`src/rtl/counter_down_load.sv`:
```
// Loadable down-counter with start/stop control, one-cycle terminal-count pulse
// and optional automatic reload from the last loaded value.
module counter_down_load #(
  parameter int WIDTH = 8
) (
  input  logic             clk,
  input  logic             rst,
  input  logic             load,
  input  logic [WIDTH-1:0] data_load,
  input  logic             start,
  input  logic             stop,
  input  logic             auto_reload,
  output logic [WIDTH-1:0] cnt,
  output logic             busy,
  output logic             done
);

  typedef enum logic {
    IDLE = 1'b0,
    RUN  = 1'b1
  } state_t;

  state_t           r_state;
  state_t           w_stateNext;
  logic [WIDTH-1:0] r_cnt;
  logic [WIDTH-1:0] w_cntNext;
  logic [WIDTH-1:0] r_reload;
  logic [WIDTH-1:0] w_reloadNext;
  logic [WIDTH-1:0] w_runCnt;
  logic             r_done;
  logic             w_doneNext;

  // In RUN a zero count only exists while auto-reloading, so the next value is
  // either the reload value or a plain decrement; the counter never wraps.
  assign w_runCnt = (r_cnt == '0) ? r_reload : (r_cnt - WIDTH'(1));

  always_ff @(posedge clk or negedge rst) begin
    if (!rst) begin
      r_state  <= IDLE;
      r_cnt    <= '0;
      r_reload <= '0;
      r_done   <= 1'b0;
    end else begin
      r_state  <= w_stateNext;
      r_cnt    <= w_cntNext;
      r_reload <= w_reloadNext;
      r_done   <= w_doneNext;
    end
  end

  always_comb begin
    w_stateNext  = r_state;
    w_cntNext    = r_cnt;
    w_reloadNext = r_reload;
    w_doneNext   = 1'b0;

    if (load) begin
      w_cntNext    = data_load;
      w_reloadNext = data_load;
      w_stateNext  = IDLE;
    end else if (stop) begin
      w_stateNext = IDLE;
    end else begin
      unique case (r_state)
        IDLE: begin
          if (start) begin
            if (r_cnt == '0) begin
              w_doneNext = 1'b1;
            end else begin
              w_stateNext = RUN;
            end
          end
        end
        RUN: begin
          w_cntNext = w_runCnt;
          // auto_reload only matters on the edge that lands on terminal count
          if (w_runCnt == '0) begin
            w_doneNext = 1'b1;
            if (!auto_reload) begin
              w_stateNext = IDLE;
            end
          end
        end
        default: w_stateNext = IDLE;
      endcase
    end
  end

  assign cnt  = r_cnt;
  assign busy = (r_state == RUN);
  assign done = r_done;

endmodule

```
`config.mk`:
```
export PLATFORM = ihp-sg13g2
export DESIGN_NAME = counter_down_load
export DESIGN_NICKNAME = d
export VERILOG_FILES = /design/src/rtl/counter_down_load.sv
export SDC_FILE = /design/constraint.sdc
export NUM_CORES = 1
export LEC_CHECK = 0
export ABC_AREA = 1
export BUFFER_PORTS_ARGS = -buffer_cell sg13g2_buf_2
export CORE_MARGIN = 20
export CORE_UTILIZATION = 35
export CTS_CLUSTER_DIAMETER = 200
export DETAILED_ROUTE_END_ITERATION = 10
export HOLD_SLACK_MARGIN = 0.03
export PLACE_DENSITY_LB_ADDON = 0.25
export RECOVER_POWER = 50
export SYNTH_ARGS = -nofsm -noshare
export SYNTH_HDL_FRONTEND = slang
export SYNTH_SLANG_ARGS = --single-unit
```
`constraint.sdc`:
```
create_clock -name clk -period 1.7 [get_ports clk]
set_input_delay 0.255 -clock clk [delete_from_list [all_inputs] [get_ports clk]]
set_output_delay 0.255 -clock clk [all_outputs]
set_load 0.02 [all_outputs]
```
==> results of run 1 <==
## metrics by stage
stage	setup slack [ns]	cell area, µm²	cells	hold slack [ns]
after floorplan	0.422	1810	131	0.272
after global placement	0.339	2060	159	0.295
after detailed placement	0.272	2060	159	0.293
after CTS	0.248	2140	166	0.243
after global routing	0.117	2140	166	0.244
final	0.244	2140	166	0.245
## worst paths after layout
kind                         startpoint     endpoint  slack [ns]  depth (start not counted)
min in group asynchronous           rst  r_reload[0]        0.28                          1
setup / recovery                 cnt[0]         done        0.24                         10
hold / removal             data_load[5]  r_reload[5]        0.25                          3
max in group asynchronous           rst       cnt[6]        1.12                          2
setup reg to reg                 cnt[0]         done        0.24                         10
hold reg to reg             r_reload[7]  r_reload[7]        0.30                          2
## layout by cell type, fill, tap and decap left out, types with 7 or more instances in the layout
cell type  instances
nand2_1           31
buf_2             21
inv_1             20
dfrbpq_1          18
nand3_1           13
buf_1             11
o21ai_1           10
nor2b_1            7
## cell type report
type / count / area (µm²)
flip-flops and latches: 18 / 882
clock buffers: 5 / 72.6
multi-input cells: 90 / 795
repair buffers: 32 / 270
inverters: 19 / 105
clock inverters: 2 / 10.9
fillers: 323 / 2730
## critical path: cells and delay by family (launching register included)
| family | cells | cell delay (ns) |
|---|---|---|
| compound gates | 1 | 0.08 |
| buf+inv | 1 | 0.16 |
| flops | 1 | 0.22 |
| simple gates | 8 | 0.88 |
## registers in the layout (all words and copies together), names as in the netlist
signal,count
cnt,8
r_reload,8
done,1
busy,1
## kinds of logic (layout without fill, tap and decap cells)
logic type / Yosys count / count (layout) / synth area share [%]
AOI/OAI and AO/OA: 23 / 23 / 12.3
DFF: 18 / 18 / 48.7
xor gates and xnor gates: 2 / 2 / 1.60
and+or+nand+nor: 65 / 65 / 30.0
buffers and inverters: 23 / 58 / 7.42
## power by group
group	total (mW)	internal [mW]	switching, mW
Clock	0.207	0.111	0.0952
Combinational	0.181	0.0710	0.110
Sequential	0.639	0.620	0.0190
Total	1.03	0.802	0.224
## per-layer routing
metal	track usage, %	vias up	routed length (µm)
Metal1	-	503	-
Metal2	10.5	404	1920
Metal3	6.40	14	1450
Metal4	0	2	35
Metal5	0	-	5
==> results.md, run 1 <==
* Remaining DRCs at 0
* P&R area growth vs syn at 17.9%
* Die width at roughly 110 µm
* Die footprint at ~13000 µm²
* Pwr Density at 481 nW/µm²
* Ports at 24
* Mapped cell area at 1810 µm²
* Setup TNS at 0 ns
* Routability Congestion at 0.500
* Final Setup Violations at 0
* Antenna-violating nets left at 0
* Minimum clock period at around 1.5 ns
* TritonRoute pass-1 iters at 4
* CP arrival at 1.51 ns
* Tap Count at 0
* Worst hold path class: input port to flop
* Worst Skew at 0.00244 ns
* Clock tree buffer depth at 2
* Final hold violations at 0
* Crit path launch type: flop
* Final Util at 43.9%
* Pwr Total at between 1 and 1.5 mW
* Initial DRC count at 67
* Primary FF master, synth: dfrbpq_1
* Register bit total from synthesis at 18
* CP cell instances: nor2_2 -> nand4_1 -> nor3_2 -> buf_1 -> nand3_1 -> nand2_1 -> nand2_1 -> nor2_2 -> nand2_2 -> a21oi_1
* RSZ-0062 raised after global routing: false
* Max Slew Vio Count at 0
* Net count reported at finish at 180
* Total global routing track utilization at 4.09%
* Number of setup buffers added after CTS at 0
* Worst slew margin relative to its limit at between 90% and 100%
* Post-Syn Nets at between 100 and 150
* Worst Path Required at approximately 1.8 ns
* Vias in the first global route at 980
* Total of max-cap violations at 0
* Worst-path clk slew at 0.04 ns
* CP max-delay cell: dfrbpq_1
* Critical Setup Path Class: flop to flop
* Hpwl dp at 2.85 mm
* Static leakage at 176 nW
* Tcrit/Tclk final at 85.7%
* Layout cell share with drive strength beyond 1 at 19.3%
* Antenna violations before repair at 0
* Mapped Avg Cell Area at roughly 14 µm²
* Starting Density at 37.2%
* CTS Sinks at 18
* Peak VDD IR at 4.14 mV
* Yosys warns at 1
* Share of the synthesized area in the top cell type at 48.7%
* Core area at 4870 µm²
* Row count at 18
* Largest net degree at the start of global routing at 9
* Vias at 923
* CP peak stage delay at 0.22 ns
* Max Clk Rate at 0.687 GHz
* Worst-skew pair later-pin latency at between 0.15 and 0.2 ns
* Total wire length at 3.41 mm
* CP endpoint kind: flop
* Post-CTS Hold Buffers at 0
* # resized after CTS at 0
* Outcome: complete, no violations
* Post-synth cell types at 19
* Port Buffer Count at 23
* H-tree depth at 2
* Wire length per cell at 20.6 µm
* Worst-Margin Slew at 0.227 ns
* Pins over their fanout limit at 0
* First-pass GRT wire length at 5.59 mm
* Die Y at 112 µm
* Via density at around 5.6
* Register area share after synthesis at 48.7%
* Synth top cells by count: nand2_1, dfrbpq_1, inv_1
* Area contributors post-synth: dfrbpq_1, nand2_1, nand3_1
* Num CTS Buffers at 5
* Grt ovf at 0
* Cell count after synthesis at 131
* CP max FO at 6
* Top-count cell post-synth: nand2_1
* Root Driver: buf_4
* CTS tree: done
* Area leader, netlist: dfrbpq_1
* Ant diodes at 0
(Power assumes the default switching activity.)
==> run 2: changes to the inputs <==
--- a/config.mk
+++ b/config.mk
@@ -6,7 +6,7 @@
 export NUM_CORES = 1
 export LEC_CHECK = 0
 export ABC_AREA = 1
-export BUFFER_PORTS_ARGS = -buffer_cell sg13g2_buf_2
+export BUFFER_PORTS_ARGS = -buffer_cell sg13g2_buf_1
 export CORE_MARGIN = 20
 export CORE_UTILIZATION = 35
 export CTS_CLUSTER_DIAMETER = 200
==> run 2 against run 1 <==
Sequential share of layout area is 0.75 points higher. Critical endpoint unchanged. Maximum frequency is 1.5% higher. Critical path type unchanged. Setup slack better by 0.022 ns. Via count is 3.5% lower. Clock power hardly changed.
==> results.md, run 2 (synthesized netlist as in run 1, its figures left out) <==
* Pwr Total at 1.01 mW (-1.3%)
* Commonest non-fill, non-tap cell in the layout: buf_1
* CTS tree: done
* TritonRoute pass-1 iters at 4 (unchanged)
* CP max FO at 7 (+1)
* Static leakage at 177 nW (+0.71%)
* Total wire length at 3.33 mm (-2.5%)
* Starting Density at 37.2% (unchanged)
* Setup TNS at 0 ns (unchanged)
* RSZ-0062 raised after global routing: false
* P&R area growth vs syn at 15.8%
* Layout Cells excl Fill at 166 (unchanged)
* Minimum clock period at 1.43 ns (-0.0217 ns)
* Inst Count DP at 159 (unchanged)
* Remaining DRCs at 0 (unchanged)
* Ant diodes at 0 (unchanged)
* Number of setup buffers added after CTS at 0 (unchanged)
* Place WS at 0.264 ns (-0.00724 ns)
* Buf/Inv on CP at 1 (unchanged)
* Placed cell areas at 2010 µm² (-2.0%)
* Worst-path clk slew at 0.04 ns (about the same)
* Crit path launch type: flop
* Vias in the first global route at 926 (-5.5%)
* Tcrit/Tclk final at 84.4% (-1.3 points)
* Total global routing track utilization at 4.03% (-0.059 points)
* Commonest non-fill, non-tap cells in the layout: buf_1, nand2_1, inv_1
* Core area at 4870 µm² (unchanged)
* Ports at 24 (unchanged)
* Row count at 18 (unchanged)
* Layout cell share with drive strength beyond 1 at 6.63% (-13 points)
* Worst slew margin relative to its limit at 90.8% (-0.18 points)
* CP peak stage delay at 0.21 ns (about the same)
* Grt ovf at 0 (unchanged)
* # resized after CTS at 0 (unchanged)
* Worst Path Required at 1.76 ns (about the same)
* Post-CTS Hold Buffers at 0 (unchanged)
* Initial DRC count at 65 (-3.0%)
* Final Setup Violations at 0 (unchanged)
* Pwr Density at 483 nW/µm² (+0.54%)
* First-pass GRT wire length at 5.44 mm (-2.6%)
* CP max-delay cell: dfrbpq_1
* CP endpoint kind: flop
* Max Clk Rate at 0.697 GHz (+1.5%)
* Max Slew Vio Count at 0 (unchanged)
* Num CTS Buffers at 5 (unchanged)
* Via density at 5.37 (-3.5%)
* H-tree depth at 2 (unchanged)
* Worst hold path class: input port to flop
* CP arrival at 1.50 ns (about the same)
* Clock tree buffer depth at 2 (unchanged)
* Final hold violations at 0 (unchanged)
* Peak VDD IR at 2.37 mV (-43%)
* Register area at 882 µm² (unchanged)
* Hpwl dp at 2.77 mm (-3.1%)
* Root Driver: buf_4
* CP dominant cell by count: nand2_1
* Vias at 891 (-3.5%)
* Worst hold margin at 0.243 ns (-0.00206 ns)
* CTS Sinks at 18 (unchanged)
* Multi-input gate area at 795 µm² (unchanged)
* Largest net degree at the start of global routing at 9 (unchanged)
* Routability Congestion at 0.494 (-1.3%)
* Wire length per cell at 20.0 µm (-2.5%)
* Worst-Margin Slew at 0.232 ns (+0.00440 ns)
* Setup ws final at 0.266 ns (+0.0217 ns)
* CP cell instances: nor2_2 -> nand4_1 -> nor3_2 -> buf_1 -> nand3_1 -> nand2_1 -> nand2_1 -> nor2_1 -> nand2_2 -> a21oi_1
* Tap Count at 0 (unchanged)
* Die Y at 112 µm (unchanged)
* Port Buffer Count at 23 (unchanged)
* Worst-skew pair later-pin latency at 0.18 ns (about the same)
* Antenna violations before repair at 0 (unchanged)
* Filler cell count at 327 (+1.2%)
* CP top delay family: simple AND/OR/NAND/NOR gates
* Total of max-cap violations at 0 (unchanged)
* Critical Setup Path Class: flop to flop
* Design Area, Final at 2100 µm² (-1.8%)
* Worst Skew at 0.00301 ns (+0.000563 ns)
* Antenna-violating nets left at 0 (unchanged)
* Final Util at 43.1% (-0.78 points)
* Die width at 112 µm (unchanged)
* Die footprint at 12500 µm² (unchanged)
* Pins over their fanout limit at 0 (unchanged)
* Net count reported at finish at 180 (unchanged)
* Outcome: complete, no violations
run 2: changes by cell type in the layout (fill, tap and decap cells not counted):
cell   before  now
buf_1      11   32
buf_2      21    0
run 2: final cells by class:
class | count | share of cell area, %
multi-input cells | 90 | 37.9
flip-flops and latches | 18 | 42.0
clock inverters | 2 | 0.519
inverters | 19 | 5.02
clock buffers | 5 | 3.46
repair buffers | 32 | 11.1
run 2: power by group:
part	total, mW	internal [mW]	switching [mW]
clock	0.206	0.111	0.0942
sequential	0.638	0.620	0.0180
combinational	0.170	0.0626	0.107
total	1.01	0.794	0.219
run 2: path summary, 6_finish.rpt:
| check | startpoint | to | slack [ns] | depth (start not counted) |
|---|---|---|---|---|
| setup / recovery | cnt[1] | done | 0.27 | 10 |
| hold / removal | data_load[3] | r_reload[3] | 0.24 | 3 |
| setup reg to reg | cnt[1] | done | 0.27 | 10 |
| hold reg to reg | r_reload[4] | r_reload[4] | 0.30 | 2 |
| max in group asynchronous | rst | r_reload[4] | 1.12 | 2 |
| min in group asynchronous | rst | r_reload[7] | 0.28 | 1 |
run 2: metal layers:
metal | vias up | routed length [µm] | track usage [%]
Metal5 | - | 0 | 0
Metal4 | 0 | 70 | 0
Metal3 | 14 | 1470 | 6.34
Metal2 | 369 | 1780 | 10.3
Metal1 | 508 | - | -
run 2: tightest hold or removal path: stages:
cell	delay, ns
buf_1	0.05
nand2_1	0.04
o21ai_1	0.04
==> run 3: changes to the inputs <==
==> constraint.sdc (replaced) <==
create_clock -name clk -period 1.5 [get_ports clk]
set_input_delay 0.225 -clock clk [delete_from_list [all_inputs] [get_ports clk]]
set_output_delay 0.225 -clock clk [all_outputs]
set_load 0.02 [all_outputs]
==> run 3 against run 2 <==
Design area up 1.8%. Maximum frequency up 5.1%. Global-route usage grew 0.26 points. Setup slack worse by 0.13 ns. Total power grew 14%. First-iteration DRC count down 25%. Wire length is 5.6% higher. Sequential cell count did not move. Clock skew is 0.0017 ns higher. Die area stayed put. Critical endpoint unchanged. Largest power group unchanged.
==> results.md, run 3 (synthesized netlist as in run 1, its figures left out) <==
* Outcome: complete, no violations
* CP endpoint: done
* Max Slew Vio Count at 0 (unchanged)
* Tap Count at 0 (unchanged)
* Worst-path clk slew at 0.04 ns (about the same)
* Worst hold path class: input port to flop
* R2R Setup Slk at 0.14 ns (-0.13 ns)
* Row count at 18 (unchanged)
* TritonRoute pass-1 iters at 4 (unchanged)
* Tcrit/Tclk final at 91.0% (+6.6 points)
* Buf/Inv on CP at 1 (unchanged)
* Die Y at 112 µm (unchanged)
* Hpwl dp at 2.83 mm (+2.4%)
* Starting Density at 37.2% (unchanged)
* Grt ovf at 0 (unchanged)
* Total of max-cap violations at 0 (unchanged)
* Worst-Margin Slew at 0.231 ns (-0.00101 ns)
* Worst Path Required at 1.56 ns (-0.20 ns)
* Pins over their fanout limit at 0 (unchanged)
* RSZ-0062 raised after global routing: false
* Commonest non-fill, non-tap cell in the layout: buf_1
* CP dominant cell by count: nor2_1
* CP top delay family: simple AND/OR/NAND/NOR gates
* Max Clk Rate at 0.733 GHz (+5.1%)
* Crit path launch type: flop
* CP arrival at 1.42 ns (-0.08 ns)
* Post-CTS Hold Buffers at 0 (unchanged)
* Pwr Density at 543 nW/µm² (+12%)
* Total global routing track utilization at 4.29% (+0.26 points)
* CP max-delay cell: dfrbpq_1
* Via density at 5.47 (+1.9%)
* Vias in the first global route at 956 (+3.2%)
* Final Setup Violations at 0 (unchanged)
* Minimum clock period at 1.36 ns (-0.0702 ns)
* Critical Setup Path Class: flop to flop
* P&R area growth vs syn at 17.9%
* Worst Skew at 0.00474 ns (+0.00174 ns)
* Ports at 24 (unchanged)
* Vias at 935 (+4.9%)
* Die footprint at 12500 µm² (unchanged)
* CP peak stage delay at 0.22 ns (about the same)
* Final hold violations at 0 (unchanged)
* CTS tree: done
* Remaining DRCs at 0 (unchanged)
* Port Buffer Count at 23 (unchanged)
* Total wire length at 3.51 mm (+5.6%)
* Worst r2r src: cnt[1]
* CP cell instances: nor2_2 -> nand4_1 -> nor3_2 -> buf_2 -> nor2_1 -> nor2_1 -> nand2_1 -> nor2_1 -> nand2_2 -> a21oi_1
* Crit path from: cnt[1]
* Clock tree buffer depth at 2 (unchanged)
* RR Endpoint: done
* Register-to-Register Path Depth at 10 (unchanged)
* Filler cell count at 340 (+4.0%)
* Die width at 112 µm (unchanged)
* # resized after CTS at 0 (unchanged)
* CP endpoint kind: flop
* Setup TNS at 0 ns (unchanged)
* CP max FO at 7 (unchanged)
* Net count reported at finish at 185 (+2.8%)
* Ant diodes at 0 (unchanged)
* Peak VDD IR at 6.31 mV (+170%)
* Routability Congestion at 0.496 (+0.41%)
* Core area at 4870 µm² (unchanged)
* Static leakage at 171 nW (-3.2%)
* CP Depth at 10 (unchanged)
* Antenna violations before repair at 0 (unchanged)
* Worst slew margin relative to its limit at 90.8% (about the same)
* Largest net degree at the start of global routing at 9 (unchanged)
* H-tree depth at 2 (unchanged)
* Root Driver: buf_4
* Worst-skew pair later-pin latency at 0.19 ns (about the same)
* Final Util at 43.9% (+0.78 points)
* Wire length per cell at 20.5 µm (+2.5%)
* Antenna-violating nets left at 0 (unchanged)
* Layout cell share with drive strength beyond 1 at 7.02% (+0.39 points)
* Commonest non-fill, non-tap cells in the layout: buf_1, nand2_1, inv_1
* CTS Sinks at 18 (unchanged)
* Initial DRC count at 49 (-25%)
* Num CTS Buffers at 5 (unchanged)
* First-pass GRT wire length at 5.75 mm (+5.5%)
-- run 3: report_power, final --
group	switching (mW)	internal (mW)
sequential	0.0205	0.702
clock	0.112	0.126
combinational	0.124	0.0741
-- run 3: metal layers --
layer | vias to the layer above | part of all wire, % | wire length, µm | track usage (%)
Metal1 | 515 | - | - | -
Metal2 | 404 | 55 | 1940 | 11.1
Metal3 | 14 | 43 | 1510 | 6.63
Metal4 | 2 | 1.7 | 59 | 0
Metal5 | - | 0.20 | 7 | 0
-- run 3: tightest hold or removal path, stage by stage --
cell and delay [ns]:
buf_1 0.05, nand2_1 0.05, o21ai_1 0.04
-- run 3: layout make-up --
| cell class | count | area, µm² | share of cell area (%) |
|---|---|---|---|
| inverters | 19 | 105 | 4.93 |
| clock buffers | 5 | 72.6 | 3.40 |
| clock inverters | 2 | 10.9 | 0.510 |
| flip-flops and latches | 18 | 882 | 41.3 |
| multi-input cells | 90 | 795 | 37.2 |
| repair buffers | 37 | 270 | 12.7 |
-- run 3: worst min path at each step --
stage                       from           to  slack [ns]  cells after the start
finish              data_load[5]  r_reload[5]        0.22                      3
global route        data_load[0]  r_reload[0]        0.22                      3
CTS                 data_load[1]  r_reload[1]        0.21                      3
detailed placement   r_reload[6]  r_reload[6]        0.30                      2
global placement     r_reload[0]  r_reload[0]        0.29                      2
floorplan            r_reload[7]  r_reload[7]        0.27                      2
-- run 3: what timing repair did --
item,CTS,global route
setup endpoints to repair,0,2
hold endpoints to repair,0,0
setup buffers,0,5
-- run 3: through the flow --
stage	cell area, µm²	worst slack [ns]	hold slack [ns]	total power [mW]	cells
finish	2140	0.136	0.217	1.16	171
CTS	2100	0.0977	0.208	1.17	166
floorplan	1810	0.222	0.272	0.860	131
global route	2140	0.00897	0.221	1.22	171
detailed placement	2020	0.134	0.296	0.926	159
global placement	2020	0.183	0.294	0.924	159
